## config.mk

```make
export PLATFORM = asap7
export DESIGN_NAME = branch_tracker
export DESIGN_NICKNAME = d
export VERILOG_FILES = /design/src/rtl/branch_tracker.sv
export SDC_FILE = /design/constraint.sdc
export NUM_CORES = 2
export LEC_CHECK = 0
export BUFFER_PORTS_ARGS = -buffer_cell BUFx2_ASAP7_75t_R
export CORE_ASPECT_RATIO = 1.25
export CORE_MARGIN = 3
export CORE_UTILIZATION = 50
export CORNER = BC
export CTS_CLUSTER_SIZE = 40
export DETAILED_ROUTE_END_ITERATION = 7
export GPL_ROUTABILITY_DRIVEN = 0
export MAX_ROUTING_LAYER = M5
export PLACE_DENSITY = 0.69
export SYNTH_ARGS = -nofsm -noshare
export SYNTH_HDL_FRONTEND = slang
export SYNTH_SLANG_ARGS = --single-unit
```

## constraint.sdc

```tcl
# times in ps, capacitances in fF
create_clock -name clock -period 410 [get_ports clock]
set_input_delay 82 -clock clock [delete_from_list [all_inputs] [get_ports clock]]
set_output_delay 82 -clock clock [all_outputs]
set_load 0.5 [all_outputs]
```

## src/rtl/branch_tracker.sv

```systemverilog
// branch_tracker: in-order queue of fetched, BTB-predicted branches.
// Entries are allocated at the tail and resolved by the functional units in
// any order. They retire strictly in order from the head. Each retire emits a
// registered BTB update. A mispredicting retire also emits a fetch redirect
// and flushes every younger entry, followed by a one-cycle FLUSH state.
module branch_tracker #(
    parameter int  BTQ_LEN = 8,
    parameter int  XLEN    = 32,
    localparam int IDXW    = $clog2(BTQ_LEN)
) (
    input  logic            clock,
    input  logic            reset,

    input  logic            alloc_valid,
    input  logic [XLEN-1:0] alloc_pc,
    input  logic            alloc_pred_taken,
    input  logic [XLEN-1:0] alloc_pred_target,
    output logic            alloc_ready,
    output logic [IDXW-1:0] alloc_idx,

    input  logic            res_valid,
    input  logic [IDXW-1:0] res_idx,
    input  logic            res_taken,
    input  logic [XLEN-1:0] res_target,

    output logic            upd_valid,
    output logic [XLEN-1:0] upd_pc,
    output logic            upd_taken,
    output logic [XLEN-1:0] upd_target,

    output logic            redirect_valid,
    output logic [XLEN-1:0] redirect_pc,

    output logic [IDXW:0]   count
);

    typedef enum logic {
        RUN   = 1'b0,
        FLUSH = 1'b1
    } state_t;

    state_t            state_q, state_d;
    logic [IDXW-1:0]   head_q, head_d;
    logic [IDXW-1:0]   tail_q, tail_d;
    logic [IDXW:0]     count_q, count_d;

    logic [BTQ_LEN-1:0] busy_q, busy_d;
    logic [BTQ_LEN-1:0] resolved_q, resolved_d;
    logic [BTQ_LEN-1:0] pred_taken_q, pred_taken_d;
    logic [BTQ_LEN-1:0] act_taken_q, act_taken_d;
    logic [XLEN-1:0]    pc_q [BTQ_LEN];
    logic [XLEN-1:0]    pc_d [BTQ_LEN];
    logic [XLEN-1:0]    pred_target_q [BTQ_LEN];
    logic [XLEN-1:0]    pred_target_d [BTQ_LEN];
    logic [XLEN-1:0]    act_target_q [BTQ_LEN];
    logic [XLEN-1:0]    act_target_d [BTQ_LEN];

    logic               upd_valid_q, upd_valid_d;
    logic [XLEN-1:0]    upd_pc_q, upd_pc_d;
    logic               upd_taken_q, upd_taken_d;
    logic [XLEN-1:0]    upd_target_q, upd_target_d;
    logic               redirect_valid_q, redirect_valid_d;
    logic [XLEN-1:0]    redirect_pc_q, redirect_pc_d;

    logic               alloc_fire;
    logic               res_accept;
    logic               retire;
    logic               mispredict;

    // Ready comes only from registered state, so a retire in this cycle
    // never frees a slot for an allocation in the same cycle.
    assign alloc_ready = (state_q == RUN) && (count_q < (IDXW+1)'(BTQ_LEN));
    assign alloc_idx   = tail_q;
    assign count       = count_q;

    assign upd_valid      = upd_valid_q;
    assign upd_pc         = upd_pc_q;
    assign upd_taken      = upd_taken_q;
    assign upd_target     = upd_target_q;
    assign redirect_valid = redirect_valid_q;
    assign redirect_pc    = redirect_pc_q;

    // Decide which handshakes fire this cycle and whether the head mispredicted.
    always_comb begin
        alloc_fire = alloc_valid && alloc_ready;
        res_accept = (state_q == RUN) && res_valid &&
                     busy_q[res_idx] && !resolved_q[res_idx];
        retire     = (state_q == RUN) && busy_q[head_q] && resolved_q[head_q];
        mispredict = (act_taken_q[head_q] != pred_taken_q[head_q]) ||
                     (act_taken_q[head_q] &&
                      (act_target_q[head_q] != pred_target_q[head_q]));
    end

    // Next-state computation for the queue, the pointers and the output packets.
    always_comb begin
        state_d       = state_q;
        head_d        = head_q;
        tail_d        = tail_q;
        count_d       = count_q;
        busy_d        = busy_q;
        resolved_d    = resolved_q;
        pred_taken_d  = pred_taken_q;
        act_taken_d   = act_taken_q;
        pc_d          = pc_q;
        pred_target_d = pred_target_q;
        act_target_d  = act_target_q;

        upd_valid_d      = 1'b0;
        upd_pc_d         = upd_pc_q;
        upd_taken_d      = upd_taken_q;
        upd_target_d     = upd_target_q;
        redirect_valid_d = 1'b0;
        redirect_pc_d    = redirect_pc_q;

        if (state_q == FLUSH) begin
            state_d = RUN;
        end else begin
            if (res_accept) begin
                resolved_d[res_idx]   = 1'b1;
                act_taken_d[res_idx]  = res_taken;
                act_target_d[res_idx] = res_target;
            end

            if (alloc_fire) begin
                busy_d[tail_q]        = 1'b1;
                resolved_d[tail_q]    = 1'b0;
                pc_d[tail_q]          = alloc_pc;
                pred_taken_d[tail_q]  = alloc_pred_taken;
                pred_target_d[tail_q] = alloc_pred_target;
                tail_d                = tail_q + 1'b1;
            end

            if (retire) begin
                busy_d[head_q] = 1'b0;
                head_d         = head_q + 1'b1;
                upd_valid_d    = 1'b1;
                upd_pc_d       = pc_q[head_q];
                upd_taken_d    = act_taken_q[head_q];
                upd_target_d   = act_target_q[head_q];
            end

            count_d = count_q + (IDXW+1)'(alloc_fire) - (IDXW+1)'(retire);

            // A wrong-path flush discards everything younger, including
            // whatever was allocated or resolved in this very cycle.
            if (retire && mispredict) begin
                redirect_valid_d = 1'b1;
                redirect_pc_d    = act_taken_q[head_q] ? act_target_q[head_q]
                                                       : pc_q[head_q] + XLEN'(4);
                busy_d           = '0;
                head_d           = '0;
                tail_d           = '0;
                count_d          = '0;
                state_d          = FLUSH;
            end
        end
    end

    // Register all state; reset returns to an empty queue in RUN.
    always_ff @(posedge clock) begin
        if (reset) begin
            state_q          <= RUN;
            head_q           <= '0;
            tail_q           <= '0;
            count_q          <= '0;
            busy_q           <= '0;
            resolved_q       <= '0;
            pred_taken_q     <= '0;
            act_taken_q      <= '0;
            pc_q             <= '{default: '0};
            pred_target_q    <= '{default: '0};
            act_target_q     <= '{default: '0};
            upd_valid_q      <= 1'b0;
            upd_pc_q         <= '0;
            upd_taken_q      <= 1'b0;
            upd_target_q     <= '0;
            redirect_valid_q <= 1'b0;
            redirect_pc_q    <= '0;
        end else begin
            state_q          <= state_d;
            head_q           <= head_d;
            tail_q           <= tail_d;
            count_q          <= count_d;
            busy_q           <= busy_d;
            resolved_q       <= resolved_d;
            pred_taken_q     <= pred_taken_d;
            act_taken_q      <= act_taken_d;
            pc_q             <= pc_d;
            pred_target_q    <= pred_target_d;
            act_target_q     <= act_target_d;
            upd_valid_q      <= upd_valid_d;
            upd_pc_q         <= upd_pc_d;
            upd_taken_q      <= upd_taken_d;
            upd_target_q     <= upd_target_d;
            redirect_valid_q <= redirect_valid_d;
            redirect_pc_q    <= redirect_pc_d;
        end
    end

endmodule

```

==> impl_metrics.yaml <==
run_status:
  status: "complete, but fails checks"
  violations: "negative setup slack"
setup_path:
  worst-setup-path-type: "register to register"
  cp-start-kind: "register"
  cpMaxStageDelayCell: "DFFHQNx3"
  crit_path_end_kind: "register"
  crit_chain: "BUFx3 -> BUFx6f -> AND2x2 -> AO21x1 -> OR3x1 -> OA211x2 -> NAND2x1 -> OA211x2 -> AND4x1 -> AO31x2 -> BUFx6f -> AND2x2 -> OA21x2"
  crit_fanout: 51
  crit_arrival_ps: 484
  r2r_cells: 13
  critPathMaxStageDelay_ps: 60
  required_ps: 480
cts:
  clk_pin_slew_worst_paths_ps: 17
  cts_buffer_depth: 3
  ctsResizeCount: 0
  ctsHoldBuffers: 0
  insertion_delay_ps: 83
  htree_levels: 2
  numCtsBuffers: 46
  root_buffer: "BUFx8"
  cts_tree: "done"
  cts_num_sinks: 909
floorplanning:
  core_sq_um: 1250
  die_y_um: 45.8
  fp-row-count: 146
  pin_count: 212
  dieArea_sq_um: 1730
  fp.dieW_um: 37.8
  initial_core_util_pct: 50.5
placement:
  place_ws_ps: 17.2
  dpl.hpwl_um: 11300
  portBuffers: 211
  dp_cells: 5124
worst_hold_path:
  worstHoldPathCells: 2
  hp-class: "input pin to register"
sta:
  period_needed_ps: 414
  slew_headroom_pct: 42.0
  fin_ws_ps: -3.79
  slew_violations: 0
  hold_viol: 0
  worstMarginPinSlew_ps: 186
  post-route-period-util_pct: 101
  rsz0062_at_grt: "no"
  report.final.setup_viol: 7
  finClkSkew_ps: 10.2
  fmax_mhz: 2420
job:
  maxCapViolCount: 0
route:
  ant_nets: 0
  drtIter0Drc: 1232
  wl_per_cell_um: 3.27
  route.detailed.drc: 0
  vias: 45900
  wl_um: 17000
  routed_via_density: 8.81
  drt_first_pass_iters: 8
logic_synthesis:
  synthCells: 4802
  syn_nets: 4908
  yosysSeqAreaShare_pct: 41.9
  ys_ff_latch: 909
  ys_warn_count: 1
  synth.distinct_cells: 42
  synthesis.area_sq_um: 632
  syn_avg_cell_area_sq_um: 0.132
layout:
  fill_cells: 6351
  drive_gt1_share_pct: 41.4
  final_cells: 5212
  nets: 4916
  area_delta_synth_final_pct: 5.49
  register_area_sq_um: 265
  multi_input_area_sq_um: 317
  antennaDiodeCount: 0
power_and_ir_drop:
  power.density_nw_per_um2: 10100
  vdd_drop_max_uv: 5770
  p_sw_uw: 1600
  combinationalPowerShare_pct: 9.4
  internal_power_uw: 5140
  leakagePower_uw: 0.476
  clockPowerShare_pct: 38.6
  switching_share_pct: 23.7
  pwr-share-seq_pct: 52.0
grt:
  grt_max_degree: 102
  grt_usage_pct: 14.6
  grt_pass1_vias: 39100
  grt_first_pass_wirelength_um: 24500
  overflow: 0
==> through the flow <==
step / instance area, sq um / hold slack [ps] / power, uW / util [%] / setup TNS [ps]
2_1_floorplan: 632 / 40.5 / 4100 / - / 0
3_3_place_gp: 645 / 42.1 / 4240 / 51.6 / 0
3_5_place_dp: 645 / 42.8 / 4240 / 51.6 / 0
4_1_cts: 666 / 17.9 / 6740 / 53.2 / 0
5_1_grt: 667 / 19.8 / 6850 / 53.3 / 0
6_report: 667 / 27.0 / 6740 / 53.3 / -17.1
==> critical path, delay by kind of cell (launching register included) <==
family	cells	cell delay (ps)
compound gates	5	108
simple gates	5	114
flops	1	60
buf+inv	3	57
==> Yosys cell counts, drive strengths merged <==
cell	count	area [sq um]
DFFHQN	909	265
AOI211	19	3.32
XOR2	12	1.92
AO211	1	0.233
OA211	1106	129
FA	1	0.204
NAND2	998	87.3
OR3	60	5.25
AND4	19	1.94
AO32	8	0.933
AO221	7	1.02
OR4	43	4.40
OA31	1	0.219
NOR2	31	2.71
OA221	5	1.17
AND2	183	16.1
OAI21	24	2.80
BUF	449	34.9
OA22	27	3.94
AO21	293	25.6
AND5	8	1.28
AO33	3	0.437
AO31	1	0.233
OA21	49	5.00
AND3	36	3.15
OAI22	19	2.77
INV	356	15.7
XNOR2	36	5.77
AOI22	2	0.292
AOI21	34	3.97
AO22	1	0.131
OR2	61	5.34
==> routing by layer <==
layer,track usage (%),routed length [um],up-vias,share of wire [%]
M1,-,-,16700,-
M2,25.9,6280,26000,37
M3,23.2,8370,2904,49
M4,2.72,1750,279,10
M5,2.73,655,0,3.8
M6,-,0,0,0
M7,-,0,-,0
==> registers in the layout, summed over array words and instances, names as in the netlist <==
name	cells
alloc_idx	3
state_q	1
pred_target_q	256
resolved_q	8
upd_valid	1
upd_taken	1
pc_q	256
act_target_q	256
busy_q	8
head_q	3
count	4
upd_target	32
act_taken_q	8
upd_pc	32
pred_taken_q	8
redirect_pc	32
==> cells by family after synthesis <==
kind of cell,after synthesis,share of synthesized area [%]
buf+inv,805,8.00
compound gates,1600,28.6
fa+ha+maj,1,0.0323
xor+xnor,48,1.22
flops,909,41.9
simple gates,1439,20.2
==> final timing paths <==
check | startpoint | end | slack (ps)
setup / recovery | head_q[1] | redirect_pc[12] | -4
hold reg to reg | resolved_q[6] | resolved_q[6] | 43
hold / removal | alloc_pc[27] | pc_q[219] | 27
setup reg to reg | head_q[1] | redirect_pc[12] | -4
==> placed cells by master, fill, tap and decap left out, drive strengths merged <==
master   count
NAND2      998
OR2         61
AO31         1
AO21       293
CKINVDC      1
AND2       183
OA22        27
OA221        5
OA211     1106
AND5         8
FA           1
AO22         1
AOI22        2
NOR2        31
OAI21       24
AND4        19
AO221        7
INV        363
XOR2        12
OR3         60
AND3        36
OR4         43
BUF        485
AOI21       34
DFFHQN     909
OAI22       19
AOI211      19
AO33         3
AO32         8
OA21        49
AO211        1
OA31         1
XNOR2       36
==> repair_timing <==
action	CTS	global route
hold endpoints to repair	0	0
setup buffers	0	4
endpoints found under the setup margin	0	18
==> final cells by class <==
type                       instances  share of cell area, %
multi-input combinational       3088                   47.5
clock buffer                      76                   2.99
tap                              366                   1.60
timing repair buffer             409                   5.60
clock inverter                     8                  0.155
sequential                       909                   39.8
inverter                         356                   2.35
==> power groups by stage <==
stage	combinational (uW)	clock (uW)	sequential (uW)
5_1_grt	652	2690	3500
3_5_place_dp	622	0	3620
3_3_place_gp	620	0	3620
6_report	630	2600	3510
2_1_floorplan	481	0	3620
4_1_cts	625	2600	3510
(Power assumes the default switching activity.)
